--- src/rtl/funct_generator_seq_ctrl.sv ---
// Burst sequencer for the funct_generator multiply path: pops operand pairs,
// drives the signed multiplier, registers each product and pushes it downstream.
module funct_generator_seq_ctrl #(
    parameter int DATA_WIDTH = 32,
    parameter int CNT_WIDTH  = 8
) (
    input  logic                      clk,
    input  logic                      rst_n,
    input  logic                      start_i,
    input  logic [CNT_WIDTH-1:0]      num_ops_i,
    input  logic                      fifo_empty_i,
    output logic                      fifo_rd_o,
    input  logic [DATA_WIDTH-1:0]     fifo_data_i,
    output logic                      mult_en_o,
    output logic [DATA_WIDTH-1:0]     mult_a_o,
    output logic [DATA_WIDTH-1:0]     mult_b_o,
    input  logic [2*DATA_WIDTH-1:0]   mult_data_i,
    input  logic                      out_full_i,
    output logic                      out_wr_o,
    output logic [2*DATA_WIDTH-1:0]   out_data_o,
    output logic                      busy_o,
    output logic                      done_o,
    output logic [2:0]                dbg_state
);

    localparam int DATA_WIDTH_OUT = 2 * DATA_WIDTH;

    typedef enum logic [2:0] {
        IDLE  = 3'd0,
        RD_A  = 3'd1,
        CAP_A = 3'd2,
        RD_B  = 3'd3,
        CAP_B = 3'd4,
        MULT  = 3'd5,
        WR    = 3'd6,
        DONE  = 3'd7
    } state_t;

    state_t                    state;
    state_t                    state_nxt;
    logic [CNT_WIDTH-1:0]      num_ops;
    logic [CNT_WIDTH-1:0]      cnt;
    logic [CNT_WIDTH-1:0]      cnt_inc;

    assign cnt_inc   = cnt + {{(CNT_WIDTH-1){1'b0}}, 1'b1};
    assign dbg_state = state;

    // Handshakes: a pop happens on a cycle with fifo_rd_o=1 (only issued when
    // !fifo_empty_i), data follows one cycle later; a push happens on a cycle
    // with out_wr_o=1 (only issued when !out_full_i).
    always_ff @(posedge clk) begin
        if (!rst_n) begin
            state      <= IDLE;
            num_ops    <= '0;
            cnt        <= '0;
            mult_a_o   <= '0;
            mult_b_o   <= '0;
            out_data_o <= '0;
        end else begin
            state <= state_nxt;
            case (state)
                IDLE: begin
                    if (start_i) begin
                        num_ops <= num_ops_i;
                        cnt     <= '0;
                    end
                end
                CAP_A: mult_a_o <= fifo_data_i;
                CAP_B: mult_b_o <= fifo_data_i;
                MULT:  out_data_o <= mult_data_i[DATA_WIDTH_OUT-1:0];
                WR: begin
                    if (!out_full_i) cnt <= cnt_inc;
                end
                default: ;
            endcase
        end
    end

    always_comb begin
        state_nxt = state;
        fifo_rd_o = 1'b0;
        mult_en_o = 1'b0;
        out_wr_o  = 1'b0;
        busy_o    = (state != IDLE);
        done_o    = 1'b0;
        case (state)
            IDLE: begin
                if (start_i) state_nxt = (num_ops_i == '0) ? DONE : RD_A;
            end
            RD_A: begin
                if (!fifo_empty_i) begin
                    fifo_rd_o = 1'b1;
                    state_nxt = CAP_A;
                end
            end
            CAP_A: state_nxt = RD_B;
            RD_B: begin
                if (!fifo_empty_i) begin
                    fifo_rd_o = 1'b1;
                    state_nxt = CAP_B;
                end
            end
            CAP_B: state_nxt = MULT;
            MULT: begin
                mult_en_o = 1'b1;
                state_nxt = WR;
            end
            WR: begin
                if (!out_full_i) begin
                    out_wr_o  = 1'b1;
                    // Compare the incremented count so N = 2^CNT_WIDTH-1 ends exactly.
                    state_nxt = (cnt_inc == num_ops) ? DONE : RD_A;
                end
            end
            DONE: begin
                done_o    = 1'b1;
                state_nxt = IDLE;
            end
            default: state_nxt = IDLE;
        endcase
    end

endmodule

--- config.mk ---
export PLATFORM = ihp-sg13g2
export DESIGN_NAME = funct_generator_seq_ctrl
export DESIGN_NICKNAME = d
export VERILOG_FILES = /design/src/rtl/funct_generator_seq_ctrl.sv
export SDC_FILE = /design/constraint.sdc
export NUM_CORES = 1
export LEC_CHECK = 0
export ABC_AREA = 1
export BUFFER_PORTS_ARGS = -buffer_cell sg13g2_buf_1
export CORE_UTILIZATION = 55
export CTS_CLUSTER_SIZE = 4
export DETAILED_ROUTE_END_ITERATION = 7
export PLACE_DENSITY = 0.88
export SKIP_LAST_GASP = 1
export SLEW_MARGIN = 5
export SYNTH_ARGS = -nofsm -noshare
export SYNTH_HDL_FRONTEND = slang
export SYNTH_SLANG_ARGS = --single-unit
--- constraint.sdc ---
create_clock -name clk -period 2.2 [get_ports clk]
set_clock_uncertainty 0.1 [all_clocks]
set_input_delay 0.55 -clock clk [delete_from_list [all_inputs] [get_ports clk]]
set_output_delay 0.55 -clock clk [all_outputs]
set_load 0.05 [all_outputs]
After elaboration in Yosys (flattened, before gate mapping) --
Cells that the tools add are included.
Word-level totals: register bits after elaboration 147, latch bits 0, memory bits (writable) 0, ROM bits 0, input port bits 109, output and inout bits 136, memories 0
Operators by class: $add $sub $neg 1, multipliers 0, div/mod/pow operators 0, order comparisons 0, eq/ne operators 12, shifts and indexed selects 0, muxes and demuxes 16, bitwise logic cells 0, reductions and logical operators 8
Operators by type and width (count):
- 3-bit case mux with 8 select lines | 1
- 3-bit 2-to-1 mux | 6
- 8-bit 2-to-1 mux | 2
- 8-bit case mux with 2 select lines | 1
- 3-bit equality test (second input constant) | 4
- 8-bit by 1-bit adder with 8-bit output (second input constant) | 1
- 8-bit equality test | 1
- 8-bit logical NOT | 1
- 2-bit inequality test (second input constant) | 4
- 3-bit by 2-bit equality test with 1-bit output (second input constant) | 2
- 1-bit 2-to-1 mux | 6
- 4-bit AND reduction | 1
- 3-bit by 1-bit equality test with 1-bit output (second input constant) | 1
- 3-bit logical NOT | 1
- 3-bit AND reduction | 1
- 3-bit nonzero test | 1
- 2-bit AND reduction | 1
- 2-bit nonzero test | 1
- 2-bit OR reduction | 1

Depth between registers and ports, before layout --
Gate-level depths: netlist (run 1).
depth in word-level cells 5, depth in mapped cells 14, gate-level depth less buffers 13

Least setup slack after synthesis (run 1) --
OpenSTA, ideal clock, no wires.
path kind reg2out, start register state[2] (netlist: dbg_state[2]), end output port out_wr_o, arrival time 1.049 ns, path slack 0.501 ns, cell stages (with the launch flop) 3, path through dfrbpq_1 nand3_1 nor2_1
On the way: cells in the longest elaborated chain, start to end 2
Ends and longest elaborated chain:
- from (decl) | line 39 | state_t state;
- from (signal assigned) | line 60 | state <= state_nxt;
- 3-bit equality test | line 86 | case (state)
- 1-bit 2-to-1 mux | line 86
- to (decl) | line 19 | output logic out_wr_o,
Every way passes these cells.

Final worst setup path (run 1) --
start register state[1] (netlist: dbg_state[1]), end output port mult_en_o
On the way: cells in the longest elaborated chain, start to end 2
Ends and longest elaborated chain:
- 3-bit equality test | line 86
- 1-bit 2-to-1 mux | line 86
- to (decl) | line 14 | output logic mult_en_o,
Every way passes these cells.

==> results.tsv, run 1 <==
stage	metric	value	unit
floorplanning	die_area	33000	um2
synth	synth_comb_area_leader	compound AO/OA/AOI/OAI gates	
critical_path	worstSetupPathType	reg -> out	
critical_path	cp-startpoint	dbg_state[1]	
synth	synthXorXnorAreaFrac	0.369	%
power	vdd_drop_max	15.8	mV
synth	synth-simple-area-share	5.82	%
clock_tree	cts_sinks	147	
global_route	antenna_found_initial	0	
clock_tree	numCtsBuffers	49	
critical_path	startpoint_type	flop	
sta	fin_crit_sh	85.0	%
synth	synth_top_area_share	61.0	%
placement	post-place-ws	0.503	ns
placement	gp_congestion	0.606	
synth	synth_area_leaders	dfrbpq_1 (61%), a21oi_1 (11%), o21ai_1 (11%)	
clock_tree	htreeDepth	5	
placement	place_area	14800	um2
synth	synth_area	11800	um2
placement	dp_hpwl	21500	um
detailed_routing	drc	0	
detailed_routing	wl_per_cell	23.7	um
power	p_leak	404	nW
critical_path	cp_max_fo	6	
sta	hold_violations	0	
clock_tree	ctsLongestPathBuffers	3	
global_route	grt_pass1_vias	6282	
critical_path	worstReg2RegStart	dbg_state[1]	
sta	fin_ws	0.331	ns
outcome	violations	max-fanout violations	
floorplanning	fp.coreArea	21000	um2
sta	finalSetupViolCount	0	
clock_tree	path_clk_slew	0.03	ns
clock_tree	ctsResizeCount	0	
floorplanning	tapCellCount	0	
synth	synth_area_per_cell	16.3	um2
critical_path	end_kind	output port	
sta	worst_pin_slew	0.260	ns
synth	synth_compound_area_share	22.2	%
cells_and_area	num_antenna_cells	0	
min_path	worstHoldStart	mult_b_o[27]	
critical_path	worst_ep_required_time	1.55	ns
detailed_routing	dr.first_iter.drc_count	432	
global_route	overflow	0	
detailed_routing	detail_route.vias_per_cell	5.23	
placement	portBuffers	244	
critical_path	crit_arrival	1.22	ns
cells_and_area	nNetsFinal	1296	
cells_and_area	fin_cells	1198	
synth	yosysUniqueCellTypes	26	
sta	fin_crit	1.87	ns
clock_tree	cts_tree	done	
global_route	grt_max_degree	17	
clock_tree	postCtsHoldBufs	0	
detailed_routing	wl_metal4	1170	um
sta	tns	0	ns
global_route	grt_pass1_wl	44000	um
sta	slew_viol_final	0	
power	total_power	10.4	mW
synth	yosys_warnings	1	
synth	yosysTopAreaCell	dfrbpq_1	
floorplanning	io_pins	245	
synth	synth_mux_area_share	0	%
synth	syn_inst	723	
cells_and_area	drive_gt1_share	5.01	%
clock_tree	cts.root.buffer_cell	buf_8	
floorplanning	die_y	182	um
cells_and_area	syn_to_final_growth	38.2	%
clock_tree	cts_setup_buffers	0	
sta	relSlewSlack	89.6	%
detailed_routing	vias	6262	
synth	yosysSeqAreaShare	61.0	%
power	powerDensity	638	nW/um2
detailed_routing	wl_metal3	12100	um
clock_tree	clk_latency	0.37	ns
detailed_routing	drtPass1Iterations	5	
synth	ys_ff_latch	147	
floorplanning	start_util	56.4	%
outcome	status	finished with violations	
floorplanning	die_w	182	um
sta	fmax	0.535	GHz
sta	rsz0062_at_grt	false	
detailed_routing	wl_metal2	15100	um
detailed_routing	routed_wl	28400	um
detailed_routing	ant_nets	0	
job	maxCapViolations	0	
floorplanning	rows	38	
placement	dp_cells	1136	
global_route	gr-usage-all-layers	11.7	%
cells_and_area	finish.instance_area	16300	um2
min_path	min_path_type	reg -> reg	
sta	drv_fanout	1	
[registers in the layout (all words and copies together), names as in the netlist]
name / flops
mult_b_o: 32
cnt: 8
mult_a_o: 32
dbg_state: 3
out_data_o: 64
num_ops: 8
[cells in the mapped netlist]
library cell / number
a21oi_1: 147
a22oi_1: 4
and3_1: 1
buf_1: 43
buf_16: 1
buf_2: 2
buf_4: 1
buf_8: 1
dfrbpq_1: 147
inv_1: 153
inv_2: 1
nand2_1: 37
nand2_2: 3
nand2b_1: 2
nand2b_2: 1
nand3_1: 13
nand4_1: 2
nor2_1: 12
nor2b_1: 3
nor2b_2: 1
nor3_1: 4
nor3_2: 1
nor4_1: 2
o21ai_1: 137
tiehi: 1
xnor2_1: 3
[worst paths after layout]
check | to | slack, ns | cells past startpoint
min reg2reg | mult_b_o[27] | 0.18 | 2
max | mult_en_o | 0.33 | 4
max reg2reg | out_data_o[59] | 0.44 | 9
min | mult_b_o[27] | 0.18 | 2
[worst max-delay path: stages (launching register included)]
cell      delay, ns
dfrbpq_1       0.21
inv_1          0.09
nand2_1        0.08
nor2_1         0.19
buf_1          0.29
[metal layers]
metal,vias to the layer above,track usage [%],share of wire (%)
Metal1,3251,-,-
Metal2,2811,30.6,53
Metal3,200,17.4,43
Metal4,0,0.300,4.1
Metal5,-,0,0
[metrics by stage]
| stage | utilization [%] | hold slack, ns |
|---|---|---|
| floorplan | - | 0.174 |
| global placement | 70.4 | 0.173 |
| detailed placement | 70.4 | 0.177 |
| CTS | 77.9 | 0.185 |
| global route | 77.9 | 0.196 |
| finish | 77.9 | 0.181 |
[report_power, final]
part | total (mW) | switching, mW | internal [mW]
Clock | 3.13 | 0.956 | 2.17
Sequential | 4.81 | 0.244 | 4.56
Combinational | 2.49 | 1.94 | 0.549
[layout by cell type, fill, tap and decap left out, types with 2 or more instances in the layout]
master,instances
nand4_1,2
xnor2_1,3
nand2b_1,2
buf_1,311
buf_16,16
inv_1,166
a21oi_1,147
o21ai_1,137
nor2_1,12
nand2_2,3
nand2_1,37
nor2b_1,3
a22oi_1,4
nand3_1,13
nor3_1,4
dfrbpq_1,147
buf_2,4
buf_8,33
tiehi,147
nor4_1,2
[layout make-up]
| type | count | area, um2 |
|---|---|---|
| inverters | 154 | 840 |
| clock buffers | 49 | 1500 |
| flip-flops and latches | 147 | 7200 |
| tie cells | 147 | 1070 |
| clock inverters | 13 | 70.8 |
| multi-input cells | 373 | 3350 |
| repair buffers | 315 | 2290 |
| fillers | 852 | 4630 |
[cells by family (layout without fill, tap and decap cells)]
group           count (synthesis)  count (layout)
xor+xnor                        3               3
compound gates                288             288
buf+inv                       202             531
flops                         147             147
simple gates                   82              82
other cells                     1             147
No activity file was read; power rests on OpenSTA's default activity.
==> inputs of run 2 (changes only) <==
Settings changed: CORE_UTILIZATION 55 to 46, PLACE_DENSITY 0.88 to 0.78.
Clock period 2.2 ns to 1.6 ns, I/O delays scaled along.
==> run 2 against run 1 <==
Effect of this change: the run still ends with max-fanout violations unresolved; register-to-register slack lost 0.32 ns; highest routed layer is now Metal5; setup slack got worse by 0.27 ns; first-iteration DRC count fell by 30%; sequential share of layout area is 0.92 points lower; sequential power rose by 37%; global-route usage down 2.2 points; count of clock-buffer cells in the layout unchanged.
==> results.tsv, run 2 (same netlist as run 1, synthesis figures left out) <==
stage	metric	value	unit
outcome	status	finished with violations	
outcome	violations	max-fanout violations	
clock_tree	numCtsBuffers	49	
cells_and_area	num_antenna_cells	0	
critical_path	worst_ep_required_time	1.10	ns
min_path	min_path_type	in -> reg	
detailed_routing	ant_nets	0	
floorplanning	io_pins	245	
detailed_routing	wl_per_cell	22.2	um
detailed_routing	drtPass1Iterations	4	
sta	fin_crit	1.54	ns
placement	dp_hpwl	22100	um
cells_and_area	nNetsFinal	1317	
global_route	grt_pass1_wl	41900	um
placement	portBuffers	244	
detailed_routing	routed_wl	27000	um
floorplanning	die_w	195	um
sta	drv_fanout	1	
job	maxCapViolations	0	
clock_tree	clk_latency	0.36	ns
clock_tree	cts.root.buffer_cell	buf_8	
sta	hold_violations	0	
sta	relSlewSlack	89.2	%
clock_tree	path_clk_slew	0.03	ns
detailed_routing	vias	6025	
power	total_power	14.4	mW
cells_and_area	drive_gt1_share	7.05	%
sta	rsz0062_at_grt	true	
power	vdd_drop_max	11.1	mV
placement	gp_congestion	0.615	
floorplanning	die_area	38100	um2
sta	finalSetupViolCount	0	
clock_tree	ctsLongestPathBuffers	3	
global_route	antenna_found_initial	0	
critical_path	end_kind	output port	
global_route	grt_pass1_vias	6328	
global_route	overflow	0	
power	p_leak	647	nW
floorplanning	fp.coreArea	25400	um2
cells_and_area	largest_register_ffs	64	
cells_and_area	final_common_cell	buf_1	
placement	place_area	15000	um2
cells_and_area	regMostFlops	out_data_o	
power	powerDensity	861	nW/um2
global_route	gr-usage-all-layers	9.47	%
cells_and_area	finish.instance_area	16700	um2
clock_tree	cts_tree	done	
detailed_routing	drc	0	
floorplanning	rows	42	
sta	worst_pin_slew	0.271	ns
critical_path	cp_max_fo	6	
critical_path	startpoint_type	flop	
sta	fin_crit_sh	96.1	%
floorplanning	start_util	46.6	%
sta	fmax	0.650	GHz
floorplanning	tapCellCount	0	
sta	slew_viol_final	0	
cells_and_area	syn_to_final_growth	41.2	%
cells_and_area	reg.largest.list	out_data_o: 64 flops, mult_a_o: 32 flops, mult_b_o: 32 flops	
critical_path	worstSetupPathType	reg -> out	
detailed_routing	detail_route.vias_per_cell	4.94	
floorplanning	die_y	195	um
clock_tree	cts_sinks	147	
cells_and_area	layout_common_cells	buf_1 (310), inv_1 (165), a21oi_1 (147), dfrbpq_1 (147), tiehi (147)	
global_route	grt_max_degree	17	
clock_tree	htreeDepth	5	
detailed_routing	dr.first_iter.drc_count	301	
critical_path	crit_arrival	1.04	ns
run 2: cell types whose count changed in the layout (fill, tap and decap cells not counted), moves of 2 or more:
cell    change
buf_8       +8
nor2_1      -2
buf_2       +9
nor2_2      +2
buf_4       +5
run 2: critical path, cell delays in order (launching register included):
cell and delay, ns:
dfrbpq_1 0.24, nand3_1 0.19, nor2_2 0.12, buf_8 0.12
run 2: path summary, 6_finish.rpt:
check | from | endpoint | slack, ns | cells past startpoint
max reg2reg | cnt[0] | dbg_state[2] | 0.12 | 13
min reg2reg | mult_b_o[9] | mult_b_o[9] | 0.18 | 2
min | mult_data_i[15] | out_data_o[15] | 0.09 | 3
max | dbg_state[1] | out_wr_o | 0.06 | 3
run 2: cell type report:
cell class,instances,area (um2)
tie cells,147,1070
fillers,1271,8700
clock inverters,13,70.8
flip-flops and latches,147,7200
multi-input cells,373,3360
clock buffers,49,1500
repair buffers,336,2630
inverters,154,842
run 2: what timing repair did:
item,4_1_cts,5_1_grt
gates resized for setup,2,6
cloned,0,0
setup buffers,0,4
hold buffers,0,0
pin swaps,0,1
setup endpoints to repair,2,5
run 2: through the flow:
stage          instances  hold slack, ns  setup WS (ns)  utilization, %  TNS [ns]
3_3_place_gp        1150           0.173          0.216            59.2         0
6_report            1219          0.0926         0.0618            65.7         0
5_1_grt             1219          0.0677        -0.0244            65.7   -0.0565
3_5_place_dp        1153           0.176          0.111            59.3         0
4_1_cts             1215          0.0709        -0.0184            65.5   -0.0202
2_1_floorplan        869           0.174         0.0515               -         0
run 2: report_power, final:
group / switching [mW] / internal [mW]
Combinational: 2.65 / 0.841
Clock: 1.27 / 2.98
Sequential: 0.328 / 6.27
Total: 4.25 / 10.1
run 2: metal layers:
layer	global-route usage (%)	up-vias	wire length (um)	part of all wire, %
Metal1	-	3290	-	-
Metal2	22.9	2611	13700	51
Metal3	15.7	122	12500	46
Metal4	0.0348	2	711	2.6
Metal5	0	-	17	0.063
==> inputs of run 3 (changes only) <==
Settings changed: ABC_AREA 1 to not set, PLACE_DENSITY 0.78 to 0.77.
==> run 3 against run 2 <==
Effect of this change: the run still ends with max-fanout violations unresolved; utilization is 1.3 points lower; routed wire length rose by 7.7%; highest routed layer unchanged; worst hold slack improved by 0.0027 ns; non-clock buffer count up 6; register-to-register slack worse by 0.02 ns; critical endpoint is now fifo_rd_o.
==> results.tsv, run 3 <==
stage	metric	value	unit
outcome	status	finished with violations	
outcome	violations	max-fanout violations	
synth	yosysSeqAreaShare	57.9	%
cells_and_area	seqCellArea	7210	um2
global_route	gr-usage-all-layers	9.51	%
critical_path	cp_max_fo	7	
floorplanning	die_y	199	um
cells_and_area	nNetsFinal	1315	
global_route	overflow	0	
clock_tree	cts_sinks	147	
global_route	grt_max_degree	17	
synth	yosys_warnings	1	
critical_path	worstSetupPathType	reg -> out	
sta	fin_crit	1.56	ns
cells_and_area	num_antenna_cells	0	
sta	hold_ws	0.0952	ns
power	powerDensity	595	nW/um2
clock_tree	htreeDepth	5	
cells_and_area	final_common_cell	buf_1	
synth	ys.flop_type	dfrbpq_1	
cells_and_area	reg.largest.list	out_data_o: 64 flops, mult_a_o: 32 flops, mult_b_o: 32 flops	
synth	synth_area_per_cell	17.2	um2
detailed_routing	vias	6332	
placement	gp_congestion	0.525	
floorplanning	io_pins	245	
cells_and_area	drive_gt1_share	6.74	%
sta	tns	0	ns
detailed_routing	routed_wl	29100	um
power	p_leak	692	nW
synth	synth.cells.most_frequent	dfrbpq_1 (147), a21oi_1 (139), nand2_1 (133)	
job	maxCapViolations	0	
clock_tree	clk_latency	0.36	ns
critical_path	worstReg2RegStart	dbg_state[2]	
cells_and_area	syn_to_final_growth	38.1	%
floorplanning	die_w	199	um
critical_path	startpoint_type	flop	
sta	hold_violations	0	
floorplanning	rows	43	
min_path	min_path_type	in -> reg	
floorplanning	tapCellCount	0	
cells_and_area	regMostFlops	out_data_o	
floorplanning	die_area	39800	um2
synth	syn_inst	725	
synth	yosysMostFrequentCell	dfrbpq_1	
power	vdd_drop_max	6.29	mV
cells_and_area	final.fill_count	1336	
synth	yosysUniqueCellTypes	33	
sta	fin_crit_sh	97.7	%
cells_and_area	fin_cells	1217	
sta	slew_viol_final	0	
synth	synth_area_leaders	dfrbpq_1 (58%), a21oi_1 (10%), nand2_1 (7.8%)	
floorplanning	fp.coreArea	26700	um2
clock_tree	numCtsBuffers	49	
sta	fmax	0.639	GHz
placement	dp_hpwl	23400	um
clock_tree	cts_tree	done	
detailed_routing	ant_nets	0	
critical_path	cp-startpoint	dbg_state[0]	
detailed_routing	wl_metal2	15600	um
detailed_routing	drtPass1Iterations	4	
clock_tree	cts.root.buffer_cell	buf_8	
synth	yosysTopAreaCell	dfrbpq_1	
sta	fin_ws	0.0363	ns
critical_path	rrSetupSlack	0.10	ns
sta	finalSetupViolCount	0	
synth	synth_area	12400	um2
critical_path	end_kind	output port	
detailed_routing	drc	0	
detailed_routing	dr.first_iter.drc_count	281	
global_route	antenna_found_initial	0	
critical_path	worst_ep_required_time	1.10	ns
placement	dp_cells	1149	
sta	drv_fanout	1	
critical_path	crit_arrival	1.06	ns
detailed_routing	wl_metal3	12800	um
critical_path	crit_path_end	fifo_rd_o	
cells_and_area	layout_common_cells	buf_1 (321), tiehi (147), dfrbpq_1 (144)	
synth	synth_top_area_share	57.9	%
placement	post-place-ws	0.0172	ns
cells_and_area	largest_register_ffs	64	
sta	relSlewSlack	83.1	%
floorplanning	start_util	46.6	%
detailed_routing	detail_route.vias_per_cell	5.20	
detailed_routing	top_layer_used	Metal5	
global_route	grt_pass1_vias	6482	
cells_and_area	fin_util	64.4	%
clock_tree	ctsLongestPathBuffers	3	
critical_path	r2r_cells	8	
critical_path	reg2reg_to	mult_b_o[4]	
synth	ys_ff_latch	147	
sta	worst_pin_slew	0.424	ns
detailed_routing	wl_per_cell	23.9	um
global_route	grt_pass1_wl	43800	um
detailed_routing	wl_metal4	676	um
cells_and_area	multi_input_area	4610	um2
sta	rsz0062_at_grt	true	
placement	portBuffers	244	
clock_tree	path_clk_slew	0.02	ns
[run 3: cell families after synthesis]
family                    share of synthesized area (%)
other                                            0.0584
xor gates and xnor gates                          0.934
DFF                                                57.9
AOI/OAI and AO/OA                                  11.9
muxes                                              1.31
buffers and inverters                              5.00
and+or+nand+nor                                    22.8
[run 3: critical path, cell delays in order, from the launching register on]
cell      delay, ns
dfrbpq_2       0.22
buf_2          0.11
nor2b_2        0.13
and2_1         0.10
buf_2          0.14
[run 3: worst min-delay path by stage]
stage                     end  cells past startpoint            start
5_1_grt        out_data_o[62]                      3  mult_data_i[62]
2_1_floorplan          cnt[5]                      2           cnt[5]
4_1_cts        out_data_o[35]                      3  mult_data_i[35]
3_5_place_dp     mult_a_o[10]                      2     mult_a_o[10]
3_3_place_gp     mult_a_o[12]                      2     mult_a_o[12]
6_report       out_data_o[35]                      3  mult_data_i[35]
[run 3: report_power, final]
| part | switching, mW | internal, mW |
|---|---|---|
| Clock | 1.31 | 2.99 |
| Sequential | 0.0468 | 5.13 |
| Combinational | 0.495 | 0.249 |
[run 3: layout make-up]
cell class / count / area share, %
clock buffer: 49 / 8.76
clock inverter: 13 / 0.412
inverter: 10 / 0.359
multi-input combinational: 509 / 26.8
sequential: 147 / 42.0
tie: 147 / 6.21
timing repair buffer: 342 / 15.5
[run 3: layer usage]
layer	global-route usage [%]	vias to the layer above
Metal5	0	-
Metal2	24.0	2833
Metal3	15.0	126
Metal4	0	4
Metal1	-	3369
[run 3: stage by stage]
| step | power (mW) | instance area, um2 |
|---|---|---|
| 2_1_floorplan | 5.68 | 13500 |
| 3_3_place_gp | 5.93 | 15500 |
| 3_5_place_dp | 5.94 | 15500 |
| 4_1_cts | 10.3 | 17100 |
| 5_1_grt | 10.5 | 17200 |
| 6_report | 10.2 | 17200 |
[run 3: timing repair]
| action | CTS | global route |
|---|---|---|
| pin swaps | 0 | 0 |
| resized for setup | 6 | 4 |
| setup endpoints to repair | 5 | 8 |
| hold buffers | 0 | 0 |
| setup buffers | 2 | 4 |
